--- src/rtl/interrupt_controller_if.sv ---
// Bundle between the interrupt controller and the core / syscall-table writer.
// Handshake: the controller raises s_interruption for exactly one cycle with
// dir_out/active_id already valid and busy=1; those stay stable until the
// core answers with s_finished=1 for at least one cycle, after which busy
// drops and the next dispatch may start. There is no back-pressure on the
// request side: irq_in edges and i_syscall pulses are always accepted.
interface interrupt_controller_if #(
  parameter int N_SRC    = 4,
  parameter int ADDR_W   = 10,
  parameter int SC_DEPTH = 4,
  parameter int IMM_W    = 8
);
  logic [N_SRC-1:0]              irq_in;
  logic [N_SRC-1:0]              irq_en;
  logic                          i_syscall;
  logic [IMM_W-1:0]              inmediate_syscall;
  logic                          s_finished;
  logic                          tbl_we;
  logic [$clog2(SC_DEPTH)-1:0]   tbl_addr;
  logic [ADDR_W-1:0]             tbl_data;
  logic [ADDR_W-1:0]             dir_out;
  logic                          s_interruption;
  logic                          busy;
  logic [$clog2(N_SRC+1)-1:0]    active_id;
  logic [1:0]                    dbg_state;

  // Controller side
  modport slave (
    input  irq_in, irq_en, i_syscall, inmediate_syscall, s_finished,
    input  tbl_we, tbl_addr, tbl_data,
    output dir_out, s_interruption, busy, active_id, dbg_state
  );

  // Core / stimulus side
  modport master (
    output irq_in, irq_en, i_syscall, inmediate_syscall, s_finished,
    output tbl_we, tbl_addr, tbl_data,
    input  dir_out, s_interruption, busy, active_id, dbg_state
  );
endinterface

--- src/rtl/interrupt_controller.sv ---
// Parametrised interrupt controller: edge-latched hardware sources plus one
// syscall slot, fixed-priority arbitration with enable mask, one-cycle
// dispatch pulse and a writable syscall vector table.
module interrupt_controller #(
  parameter int                N_SRC    = 4,
  parameter int                ADDR_W   = 10,
  parameter logic [ADDR_W-1:0] VEC_BASE = 10'h3FA,
  parameter int                SC_DEPTH = 4,   // power of two, at least 2
  parameter int                IMM_W    = 8
) (
  input logic                    clk,
  input logic                    reset,
  interrupt_controller_if.slave  bus
);
  localparam int SEL_W = $clog2(SC_DEPTH);
  localparam int ID_W  = $clog2(N_SRC + 1);

  typedef enum logic [1:0] {IDLE = 2'd0, SIGNAL = 2'd1, SERVICE = 2'd2} state_t;

  state_t             state_q;
  logic [N_SRC-1:0]   pending_q, pending_d;
  logic [N_SRC-1:0]   irq_prev_q;
  logic               sc_pending_q, sc_pending_d;
  logic [SEL_W-1:0]   sc_idx_q;
  logic [ADDR_W-1:0]  sc_tbl_q [SC_DEPTH];
  logic [ADDR_W-1:0]  dir_out_q;
  logic               s_int_q;
  logic               busy_q;
  logic [ID_W-1:0]    active_id_q;

  logic [N_SRC-1:0]   rise;
  logic [N_SRC-1:0]   eligible;
  logic [N_SRC-1:0]   win_mask;
  logic [ID_W-1:0]    win_id;
  logic               win_valid;
  logic               grant_hw;
  logic               grant_sc;
  logic [ADDR_W-1:0]  hw_vec;

  // Only the low SEL_W immediate bits select a table entry.
  logic unused_imm;
  assign unused_imm = ^bus.inmediate_syscall;

  assign rise     = bus.irq_in & ~irq_prev_q;
  assign eligible = pending_q & bus.irq_en;

  // Lowest eligible index wins; scan high to low so the last hit is the lowest.
  always_comb begin
    win_valid = 1'b0;
    win_id    = '0;
    win_mask  = '0;
    for (int i = N_SRC - 1; i >= 0; i--) begin
      if (eligible[i]) begin
        win_valid   = 1'b1;
        win_id      = ID_W'(i);
        win_mask    = '0;
        win_mask[i] = 1'b1;
      end
    end
  end

  assign grant_hw = (state_q == IDLE) && win_valid;
  assign grant_sc = (state_q == IDLE) && !win_valid && sc_pending_q;
  assign hw_vec   = VEC_BASE + ADDR_W'(win_id);

  // A new edge/syscall in the grant cycle wins over the clear.
  assign pending_d    = (pending_q & ~(grant_hw ? win_mask : '0)) | rise;
  assign sc_pending_d = (sc_pending_q & ~grant_sc) | bus.i_syscall;

  // Edge detection, pending latches and the single syscall slot.
  always_ff @(posedge clk) begin
    if (reset) begin
      pending_q    <= '0;
      irq_prev_q   <= '0;
      sc_pending_q <= 1'b0;
      sc_idx_q     <= '0;
    end else begin
      pending_q    <= pending_d;
      irq_prev_q   <= bus.irq_in;
      sc_pending_q <= sc_pending_d;
      if (bus.i_syscall) sc_idx_q <= bus.inmediate_syscall[SEL_W-1:0];
    end
  end

  // Syscall vector table; a read in the grant cycle sees the pre-write value.
  always_ff @(posedge clk) begin
    if (reset) begin
      for (int i = 0; i < SC_DEPTH; i++) sc_tbl_q[i] <= '0;
    end else if (bus.tbl_we) begin
      sc_tbl_q[bus.tbl_addr] <= bus.tbl_data;
    end
  end

  // Dispatch FSM with registered outputs.
  always_ff @(posedge clk) begin
    if (reset) begin
      state_q     <= IDLE;
      dir_out_q   <= '0;
      s_int_q     <= 1'b0;
      busy_q      <= 1'b0;
      active_id_q <= '0;
    end else begin
      case (state_q)
        IDLE: begin
          s_int_q <= 1'b0;
          busy_q  <= 1'b0;
          if (grant_hw) begin
            dir_out_q   <= hw_vec;
            active_id_q <= win_id;
            s_int_q     <= 1'b1;
            busy_q      <= 1'b1;
            state_q     <= SIGNAL;
          end else if (grant_sc) begin
            dir_out_q   <= sc_tbl_q[sc_idx_q];
            active_id_q <= ID_W'(N_SRC);
            s_int_q     <= 1'b1;
            busy_q      <= 1'b1;
            state_q     <= SIGNAL;
          end
        end
        SIGNAL: begin
          s_int_q <= 1'b0;
          busy_q  <= 1'b1;
          state_q <= SERVICE;
        end
        SERVICE: begin
          if (bus.s_finished) begin
            busy_q  <= 1'b0;
            state_q <= IDLE;
          end
        end
        default: begin
          s_int_q <= 1'b0;
          busy_q  <= 1'b0;
          state_q <= IDLE;
        end
      endcase
    end
  end

  assign bus.dir_out        = dir_out_q;
  assign bus.s_interruption = s_int_q;
  assign bus.busy           = busy_q;
  assign bus.active_id      = active_id_q;
  assign bus.dbg_state      = state_q;
endmodule

--- src/flat_wrapper.sv ---
// flat-port wrapper written by rule: the top's interface ports become plain ports
module interrupt_controller_flat 
#(
  parameter int                N_SRC    = 4,
  parameter int                ADDR_W   = 10,
  parameter logic [ADDR_W-1:0] VEC_BASE = 10'h3FA,
  parameter int                SC_DEPTH = 4,                              
  parameter int                IMM_W    = 8
)
  (clk, reset, bus_irq_in, bus_irq_en, bus_i_syscall, bus_inmediate_syscall, bus_s_finished, bus_tbl_we, bus_tbl_addr, bus_tbl_data, bus_dir_out, bus_s_interruption, bus_busy, bus_active_id, bus_dbg_state);
  interrupt_controller_if #(.N_SRC(N_SRC), .ADDR_W(ADDR_W), .SC_DEPTH(SC_DEPTH), .IMM_W(IMM_W)) bus_i ();
  input logic clk;
  input logic reset;
  input wire logic [$bits(bus_i.irq_in)-1:0] bus_irq_in;
  input wire logic [$bits(bus_i.irq_en)-1:0] bus_irq_en;
  input wire logic [$bits(bus_i.i_syscall)-1:0] bus_i_syscall;
  input wire logic [$bits(bus_i.inmediate_syscall)-1:0] bus_inmediate_syscall;
  input wire logic [$bits(bus_i.s_finished)-1:0] bus_s_finished;
  input wire logic [$bits(bus_i.tbl_we)-1:0] bus_tbl_we;
  input wire logic [$bits(bus_i.tbl_addr)-1:0] bus_tbl_addr;
  input wire logic [$bits(bus_i.tbl_data)-1:0] bus_tbl_data;
  output wire logic [$bits(bus_i.dir_out)-1:0] bus_dir_out;
  output wire logic [$bits(bus_i.s_interruption)-1:0] bus_s_interruption;
  output wire logic [$bits(bus_i.busy)-1:0] bus_busy;
  output wire logic [$bits(bus_i.active_id)-1:0] bus_active_id;
  output wire logic [$bits(bus_i.dbg_state)-1:0] bus_dbg_state;
  assign bus_i.irq_in = bus_irq_in;
  assign bus_i.irq_en = bus_irq_en;
  assign bus_i.i_syscall = bus_i_syscall;
  assign bus_i.inmediate_syscall = bus_inmediate_syscall;
  assign bus_i.s_finished = bus_s_finished;
  assign bus_i.tbl_we = bus_tbl_we;
  assign bus_i.tbl_addr = bus_tbl_addr;
  assign bus_i.tbl_data = bus_tbl_data;
  assign bus_dir_out = bus_i.dir_out;
  assign bus_s_interruption = bus_i.s_interruption;
  assign bus_busy = bus_i.busy;
  assign bus_active_id = bus_i.active_id;
  assign bus_dbg_state = bus_i.dbg_state;
  interrupt_controller #(.N_SRC(N_SRC), .ADDR_W(ADDR_W), .VEC_BASE(VEC_BASE), .SC_DEPTH(SC_DEPTH), .IMM_W(IMM_W)) u_core (.clk(clk), .reset(reset), .bus(bus_i));
endmodule
--- config.mk ---
export PLATFORM = ihp-sg13g2
export DESIGN_NAME = interrupt_controller_flat
export DESIGN_NICKNAME = d
export VERILOG_FILES = /design/src/rtl/interrupt_controller_if.sv /design/src/rtl/interrupt_controller.sv /design/src/flat_wrapper.sv
export SDC_FILE = /design/constraint.sdc
export NUM_CORES = 1
export LEC_CHECK = 0
export BUFFER_PORTS_ARGS = -buffer_cell sg13g2_buf_4
export CAP_MARGIN = 20
export CORE_MARGIN = 20
export CORE_UTILIZATION = 49
export DETAILED_ROUTE_END_ITERATION = 16
export PLACE_DENSITY = 0.75
export SKIP_CTS_REPAIR_TIMING = 1
export SLEW_MARGIN = 10
export SYNTH_ARGS = -nofsm -noshare
export SYNTH_HDL_FRONTEND = slang
export SYNTH_SLANG_ARGS = --single-unit
--- constraint.sdc ---
create_clock -name clk -period 0.91 [get_ports clk]
set_input_delay 0.0455 -clock clk [delete_from_list [all_inputs] [get_ports clk]]
set_output_delay 0.0455 -clock clk [all_outputs]
set_load 0.01 [all_outputs]
==> results_dict.tcl, run 1 <==
set metrics [dict create \
    outcome "finished, violations left" \
    violated_checks "max-fanout violations, negative setup slack" \
    postSynth.topFlopCell "dfrbpq_1" \
    detail_route.first_pass.iterations 4 \
    ant_nets 0 \
    placementRows 28 \
    sequential_area_sq_mm 0.00343 \
    report.final.setup_viol 13 \
    wl_per_cell_microns 22.1 \
    final_critical_path_setup_slack_ns -0.0584 \
    core_sq_mm 0.0115 \
    cp_data_arrival_time_ns 1.18 \
    synthesis.area_sq_mm 0.00588 \
    worstMarginPinSlew_ns 0.192 \
    grt_setup_unrepaired "yes" \
    place_ws_ns -0.0595 \
    power.density_cell_area_mw_per_mm2 925 \
    fp.dieArea_sq_mm 0.0224 \
    route.detailed.vias_per_inst 5.14 \
    grt_pass1_vias 2580 \
    cp_max_fo 5 \
    clkSlewWorstSetupHoldPaths_ns 0.03 \
    fin_cells 486 \
    power.leakage_uw 0.271 \
    holdPathStages 5 \
    multi_input_gate_area_in_the_final_layout_sq_mm 0.00225 \
    cts.path.max_buffers 2 \
    drt_iter0_markers 157 \
    gate_count_post_synth 295 \
    clkLatencyLatePin_ns 0.33 \
    critical_path_class "reg2reg" \
    floorplan.die.width_microns 150 \
    placed_instance_area_sq_mm 0.00723 \
    grt.total_usage_pct 6.74 \
    max_freq_mhz 1030 \
    fillCellCount 520 \
    synth_area_leader_cell "dfrbpq_1" \
    route.vias.total 2498 \
    avgSynthCellArea_sq_um 19.9 \
    number_of_max_slew_violations_in_the_final_report 0 \
    synth_largest_type_area_fraction_pct 58.3 \
    antennaDiodeCount 0 \
    relSlewSlack_pct 92.4 \
    post-route-period-util_pct 106 \
    clockRootBuffer "buf_4" \
    num-nets-final 511 \
    synth-seq-cells 70 \
    worst_ir_drop_vdd_mv 6.75 \
    synth_cell_type_count 30 \
    fp.dieH_microns 150 \
    final.setup_skew_ns 0.00300 \
    finalHoldViolCount 0 \
    dp.final_hpwl_microns 8050 \
    worstSetupStartpointType "flip-flop" \
    most_frequently_used_cell_type_in_the_post_synthesis_netlist "dfrbpq_1" \
    layout.core_utilization_pct 70.6 \
    detail_route.drc_violations 0 \
    largest_net_degree_at_the_start_of_global_routing 17 \
    yosysWarningCount 1 \
    timing.max_cap.violations 0 \
    cts_buffers 17 \
    start_util_pct 51.0 \
    crit_path_end_kind "flip-flop" \
    holdWs_ns 0.0244 \
    timing.hold.worst.class "in2reg" \
    grt_antenna_before_repair 0 \
    place_inst 434 \
    ports_placed_on_the_boundary 50 \
    synth_area_leaders "dfrbpq_1, mux4_1, mux2_1, nor2b_1, nor2_1" \
    area.growth.synth_to_final_pct 38.5 \
    fin_crit_ns 0.968 \
    nWellTaps 0 \
    portBuffers 43 \
    final_design_area_no_fill_sq_mm 0.00814 \
    ys_seq_area_share_pct 58.3 \
    first_pass_grt_wire_length_microns 16600 \
    cts_tree "done" \
    reg2regPathDepth 6 \
    post_synth_most_frequent_cells "dfrbpq_1, nor2_1, nor2b_1" \
    clkSinkCount 70 \
    globalplace.congestion 0.482 \
    cp.required_ns 1.12 \
    gr-total-overflow 0 \
    htree_num_levels 4 \
    max_fanout_violation_count 1 \
    totalWireLength_microns 10700 \
    drive_gt1_share_pct 20.4 \
]
-- final timing paths --
path,start,to,slack [ns]
worst max-delay path,u_core.pending_q[1],u_core.bus.dir_out[1],-0.06
worst min-delay path,bus_tbl_addr[1],u_core.sc_tbl_q[3][2],0.02
worst max register to register,u_core.pending_q[1],u_core.bus.dir_out[1],-0.06
worst min register to register,u_core.bus.s_interruption,u_core.bus.s_interruption,0.31
-- cells in the final DEF, fill, tap and decap left out, types with 2 or more instances in the layout --
master	Yosys	layout
mux2_1	20	20
buf_2	6	13
nor3_2	1	3
nor2_2	1	8
mux4_1	10	10
a21oi_2	2	4
o21ai_1	12	12
nand3_1	2	2
buf_8	2	20
dfrbpq_1	70	68
dfrbpq_2	0	2
nor3_1	9	7
dlygate4sd3_1	0	22
a22oi_1	16	16
buf_4	1	45
inv_1	16	26
buf_1	8	29
nand2_1	24	24
a21oi_1	12	10
nand2b_1	15	15
nor2b_1	28	28
tiehi	1	70
nor2_1	28	21
and2_1	2	2
nand4_1	2	2
-- state kept, by name, indices dropped and copies added, names as in the netlist, named ones only --
| register | cells |
|---|---|
| u_core.bus.s_interruption | 1 |
| u_core.bus.dir_out | 10 |
| u_core.pending_q | 4 |
| u_core.bus.dbg_state | 2 |
| u_core.sc_pending_q | 1 |
| u_core.sc_idx_q | 2 |
| u_core.bus.busy | 1 |
| u_core.sc_tbl_q | 40 |
| u_core.bus.active_id | 3 |
| u_core.irq_prev_q | 4 |
-- logic make-up (layout without fill, tap and decap cells) --
| family | count (synthesis) | count (layout) | synth area share [%] |
|---|---|---|---|
| buf+inv | 33 | 155 | 4.44 |
| other cells | 1 | 70 | 0.123 |
| simple gates | 118 | 118 | 17.1 |
| flops | 70 | 70 | 58.3 |
| mux | 30 | 30 | 12.7 |
| compound gates | 43 | 43 | 7.37 |
-- critical path, cell delays in order, from the launching register on --
cell      delay, ns
dfrbpq_2       0.18
a22oi_1        0.10
and2_2         0.12
a21o_2         0.15
buf_1          0.08
or3_1          0.15
a21oi_2        0.06
-- layer usage --
metal	vias up	wire [microns]	global-route usage [%]
Metal1	1374	-	-
Metal2	1087	5940	17.7
Metal3	37	4610	10.1
Metal4	0	178	0
Metal5	-	0	0
-- final cells by class --
type | count | area share, %
clock buffer | 17 | 4.81
clock inverter | 10 | 0.669
inverter | 16 | 1.07
multi-input combinational | 191 | 27.6
sequential | 70 | 42.2
tie | 70 | 6.24
timing repair buffer | 112 | 17.5
-- power breakdown --
group | switching, uW | total, uW | internal [uW]
Sequential | 69.1 | 4470 | 4400
Clock | 856 | 2210 | 1360
Combinational | 371 | 844 | 473
Total | 1300 | 7530 | 6230
-- per-stage QoR --
| step | total power (uW) | setup TNS (ns) |
|---|---|---|
| finish | 7530 | -0.284 |
| global route | 7780 | -1.14 |
| CTS | 7450 | -0.720 |
| detailed placement | 5230 | -0.488 |
| global placement | 5210 | -0.0337 |
| floorplan | 4900 | -0.0845 |
(Power assumes the default switching activity.)
==> run 2: changes to the inputs <==
- CORE_MARGIN: 20 -> not set
==> results_dict.tcl, run 2 (synthesized netlist as in run 1, its figures left out) <==
set metrics [dict create \
    wl_per_cell_microns 22.2 \
    outcome "finished, violations left" \
    area.growth.synth_to_final_pct 39.4 \
    timing.max_cap.violations 0 \
    cts.path.max_buffers 2 \
    place_inst 428 \
    antennaDiodeCount 0 \
    detail_route.first_pass.iterations 4 \
    placed_instance_area_sq_mm 0.00725 \
    floorplan.die.width_microns 145 \
    most-common-layout-cells "dfrbpq_1, tiehi, buf_4, nor2b_1, inv_1" \
    power.density_cell_area_mw_per_mm2 922 \
    critical-path-slowest-cell "nand4_1" \
    ports_placed_on_the_boundary 50 \
    core_sq_mm 0.0115 \
    cp_delay_by_family_top "simple AND/OR/NAND/NOR gates" \
    cp_data_arrival_time_ns 1.18 \
    ant_nets 0 \
    clkLatencyLatePin_ns 0.33 \
    post-route-period-util_pct 107 \
    drive_gt1_share_pct 22.1 \
    nWellTaps 0 \
    regToRegStartpoint "u_core.pending_q[1]" \
    critical_path_class "reg2reg" \
    start_util_pct 51.0 \
    relSlewSlack_pct 90.8 \
    clkSinkCount 70 \
    number_of_max_slew_violations_in_the_final_report 0 \
    cts_buffers 17 \
    holdWs_ns -0.00319 \
    globalplace.congestion 0.490 \
    placementRows 28 \
    timing.critical_path.cells "a22oi_1 > nand4_1 > buf_4 > nor2_1 > nor3_2" \
    first_pass_grt_wire_length_microns 16400 \
    violated_checks "negative hold slack, max-fanout violations, negative setup slack" \
    max_freq_mhz 1030 \
    crit_path_end_kind "flip-flop" \
    drt_iter0_markers 95 \
    fin_cells 479 \
    final_design_area_no_fill_sq_mm 0.00820 \
    totalWireLength_microns 10600 \
    max_fanout_violation_count 1 \
    cts_tree "done" \
    report.final.setup_viol 13 \
    fp.dieArea_sq_mm 0.0209 \
    grt.total_usage_pct 7.01 \
    largest_net_degree_at_the_start_of_global_routing 17 \
    cpPeakStageDelay_ns 0.23 \
    finalHoldViolCount 1 \
    place_ws_ns -0.0335 \
    cp.required_ns 1.12 \
    gr-total-overflow 0 \
    fin_crit_ns 0.969 \
    detail_route.drc_violations 0 \
    grt_antenna_before_repair 0 \
    route.detailed.vias_per_inst 5.20 \
    grt_setup_unrepaired "yes" \
    fp.dieH_microns 145 \
    clkSlewWorstSetupHoldPaths_ns 0.03 \
    clockRootBuffer "buf_4" \
    route.vias.total 2493 \
    grt_pass1_vias 2583 \
    worstSetupStartpointType "flip-flop" \
    fillCellCount 486 \
    largest_register_ff_count 40 \
    portBuffers 43 \
    final.setup_skew_ns 0.00502 \
    cp_max_fo 8 \
    final_critical_path_setup_slack_ns -0.0592 \
    worst_ir_drop_vdd_mv 15.4 \
    worstMarginPinSlew_ns 0.231 \
    startpoint_of_the_worst_hold_path "bus_irq_en[3]" \
    top_register "u_core.sc_tbl_q" \
    dp.final_hpwl_microns 7900 \
    critPathLaunch "u_core.pending_q[1]" \
    timing.critical_path.buf_inv 1 \
    htree_num_levels 4 \
    power.leakage_uw 0.278 \
    num-nets-final 504 \
    layout.core_utilization_pct 71.1 \
    timing.hold.worst.class "in2reg" \
]
==> run 2: worst min-delay path: stages <==
cell	delay, ns
buf_4	0.06
nand4_1	0.05
a22oi_1	0.05
nor2_1	0.05
==> run 2: per-layer routing <==
| metal | wire [microns] | vias to the layer above | global-route usage [%] |
|---|---|---|---|
| Metal5 | 0 | - | 0 |
| Metal3 | 4560 | 31 | 11.4 |
| Metal4 | 180 | 0 | 0 |
| Metal2 | 5900 | 1097 | 17.4 |
| Metal1 | - | 1365 | - |
==> run 2: final cells by class <==
| cell class | count | area (sq um) | area share [%] |
|---|---|---|---|
| flip-flops and latches | 70 | 3430 | 41.8 |
| inverters | 16 | 87.1 | 1.06 |
| repair buffers | 105 | 1430 | 17.4 |
| multi-input cells | 191 | 2300 | 28.0 |
| tie cells | 70 | 508 | 6.20 |
| clock buffers | 17 | 392 | 4.78 |
| clock inverters | 10 | 54.4 | 0.664 |
==> run 2: stage by stage <==
stage	setup TNS (ns)	total power, uW	hold WS, ns
after floorplan	-0.0845	4900	0.136
after global placement	-0.0222	5220	0.204
after detailed placement	-0.249	5240	0.206
after CTS	-0.415	7440	-0.138
after global routing	-1.25	7820	0.00533
final	-0.441	7560	-0.00319
==> run 2: final timing paths <==
check	end	slack (ns)	depth (start not counted)
worst max-delay path	u_core.bus.dir_out[7]	-0.06	5
worst max register to register	u_core.bus.dir_out[7]	-0.06	5
worst min-delay path	u_core.pending_q[3]	-0.003	4
worst min register to register	u_core.sc_idx_q[0]	0.30	2
==> run 2: where the power goes <==
group	switching, uW	internal, uW
clock network	853	1360
logic	384	490
registers	73.4	4400
==> run 3: changes to the inputs <==
- CORE_ASPECT_RATIO: not set -> 1.75
==> results_dict.tcl, run 3 (synthesized netlist as in run 1, its figures left out) <==
set metrics [dict create \
    outcome "finished, violations left" \
    violated_checks "max-fanout violations, negative setup slack" \
    max_fanout_violation_count 1 \
    gr-total-overflow 0 \
    detail_route.drc_violations 0 \
    num-nets-final 502 \
    critical_path_class "reg2reg" \
    crit_path_end_kind "flip-flop" \
    crit_cells 6 \
    first_pass_grt_wire_length_microns 16200 \
    globalplace.congestion 0.495 \
    worstSetupEndpoint "u_core.bus.active_id[1]" \
    clkLatencyLatePin_ns 0.29 \
    nWellTaps 0 \
    ports_placed_on_the_boundary 50 \
    cts_tree "done" \
    cp.required_ns 1.08 \
    tns_ns -0.381 \
    route.detailed.vias_per_inst 5.29 \
    cpPeakStageDelay_ns 0.18 \
    final_critical_path_setup_slack_ns -0.0566 \
    placementRows 37 \
    switchingPower_uw 1540 \
    multi_input_gate_area_in_the_final_layout_sq_mm 0.00231 \
    htree_num_levels 4 \
    wl_per_cell_microns 22.4 \
    largest_net_degree_at_the_start_of_global_routing 17 \
    fp.dieH_microns 180 \
    place_ws_ns -0.0807 \
    cts_buffers 17 \
    drt-metal2-wl_microns 6710 \
    power.density_cell_area_mw_per_mm2 1070 \
    top_register "u_core.sc_tbl_q" \
    regToRegStartpoint "u_core.pending_q[3]" \
    portBuffers 43 \
    final_design_area_no_fill_sq_mm 0.00848 \
    antennaDiodeCount 0 \
    worstMarginPinSlew_ns 0.213 \
    grt_setup_unrepaired "yes" \
    fillCellCount 494 \
    dp.final_hpwl_microns 7720 \
    pwr-share-comb_pct 9.5 \
    timing.critical_path.buf_inv 1 \
    timing.critical_path.cells "a22oi_1 > and2_2 > a21o_2 > buf_1 > a21oi_2 > nor2_1" \
    drive_gt1_share_pct 22.9 \
    internal-power_uw 7540 \
    totalWireLength_microns 10700 \
    final_common_cell "tiehi" \
    layout.core_utilization_pct 73.9 \
    grt.total_usage_pct 7.14 \
    core_sq_mm 0.0115 \
    reg2regPathDepth 6 \
    area.growth.synth_to_final_pct 44.3 \
    grt_pass1_vias 2506 \
    cp_data_arrival_time_ns 1.13 \
    clkPwrFrac_pct 41.1 \
    finalHoldViolCount 0 \
    sequential_area_sq_mm 0.00343 \
    relSlewSlack_pct 91.5 \
    report.final.setup_viol 12 \
    placed_instance_area_sq_mm 0.00720 \
    timing.hold.worst.class "in2reg" \
    holdWs_ns 0.00873 \
    max_freq_mhz 1030 \
    grt_antenna_before_repair 0 \
    power.leakage_uw 0.258 \
    metal4WireLength_microns 63 \
    drt_iter0_markers 98 \
    worst_ir_drop_vdd_mv 6.48 \
    clkSinkCount 70 \
    start_util_pct 51.2 \
    fp.dieArea_sq_mm 0.0212 \
    largest_register_ff_count 40 \
    floorplan.die.width_microns 118 \
    cp_max_fo 8 \
    reg_to_reg_end "u_core.bus.active_id[1]" \
    critPathLaunch "u_core.pending_q[3]" \
    cp_delay_by_family_top "compound AO/OA/AOI/OAI gates" \
    power_switching_share_pct 16.9 \
    fin_crit_ns 0.967 \
    final.setup_skew_ns 0.00605 \
    ant_nets 0 \
    post-route-period-util_pct 106 \
    setup.reg_to_reg.worst_slack_ns -0.06 \
    detail_route.first_pass.iterations 4 \
    clockRootBuffer "buf_8" \
    critical-path-slowest-cell "dfrbpq_2" \
    clkSlewWorstSetupHoldPaths_ns 0.03 \
    route.vias.total 2524 \
    most-common-layout-cells "tiehi, dfrbpq_1, buf_4, buf_1, nor2b_1" \
    power.sequential.fraction_pct 49.3 \
    timing.max_cap.violations 0 \
    wl_metal3_microns 3890 \
    number_of_max_slew_violations_in_the_final_report 0 \
    worstSetupStartpointType "flip-flop" \
    cts.path.max_buffers 2 \
]
## run 3: worst reg2reg max path, delay by kind of cell (launching register included)
family          cells  stage delay, ns
compound gates      3            0.34
simple gates        2            0.20
flops               1            0.18
buf+inv             1            0.11
## run 3: power groups by stage
stage          sequential (uW)  clock, uW  combinational (uW)
3_5_place_dp              4510          0                 711
4_1_cts                   4470       3780                 716
5_1_grt                   4490       3900                 941
2_1_floorplan             4510          0                 394
6_report                  4480       3740                 865
3_3_place_gp              4500          0                 701
## run 3: how the worst min path moves through the flow
| stage | start | to | slack [ns] | depth (start not counted) |
|---|---|---|---|---|
| after floorplan | bus_irq_in[0] | u_core.irq_prev_q[0] | 0.14 | 1 |
| after global placement | bus_irq_in[2] | u_core.irq_prev_q[2] | 0.21 | 2 |
| after detailed placement | bus_irq_in[3] | u_core.irq_prev_q[3] | 0.20 | 2 |
| after CTS | bus_irq_in[3] | u_core.irq_prev_q[3] | -0.11 | 2 |
| after global routing | reset | u_core.sc_tbl_q[1][4] | 0.007 | 3 |
| final | reset | u_core.sc_tbl_q[1][4] | 0.009 | 3 |
## run 3: through the flow
step / power [uW] / cells
final: 9080 / 477
after global routing: 9330 / 477
after CTS: 8970 / 456
after detailed placement: 5220 / 429
after global placement: 5200 / 429
after floorplan: 4900 / 364
## run 3: layout make-up
class / count / share of cell area, %
tie: 70 / 5.99
multi-input combinational: 191 / 27.3
clock inverter: 10 / 0.642
inverter: 16 / 1.03
sequential: 70 / 40.5
clock buffer: 17 / 8.83
timing repair buffer: 103 / 15.8
## run 3: per-layer routing
metal,track usage (%),up-vias,part of all wire (%)
Metal5,0,-,0
Metal4,0,0,0.59
Metal2,20.5,1136,63
Metal1,-,1366,-
Metal3,9.60,22,36
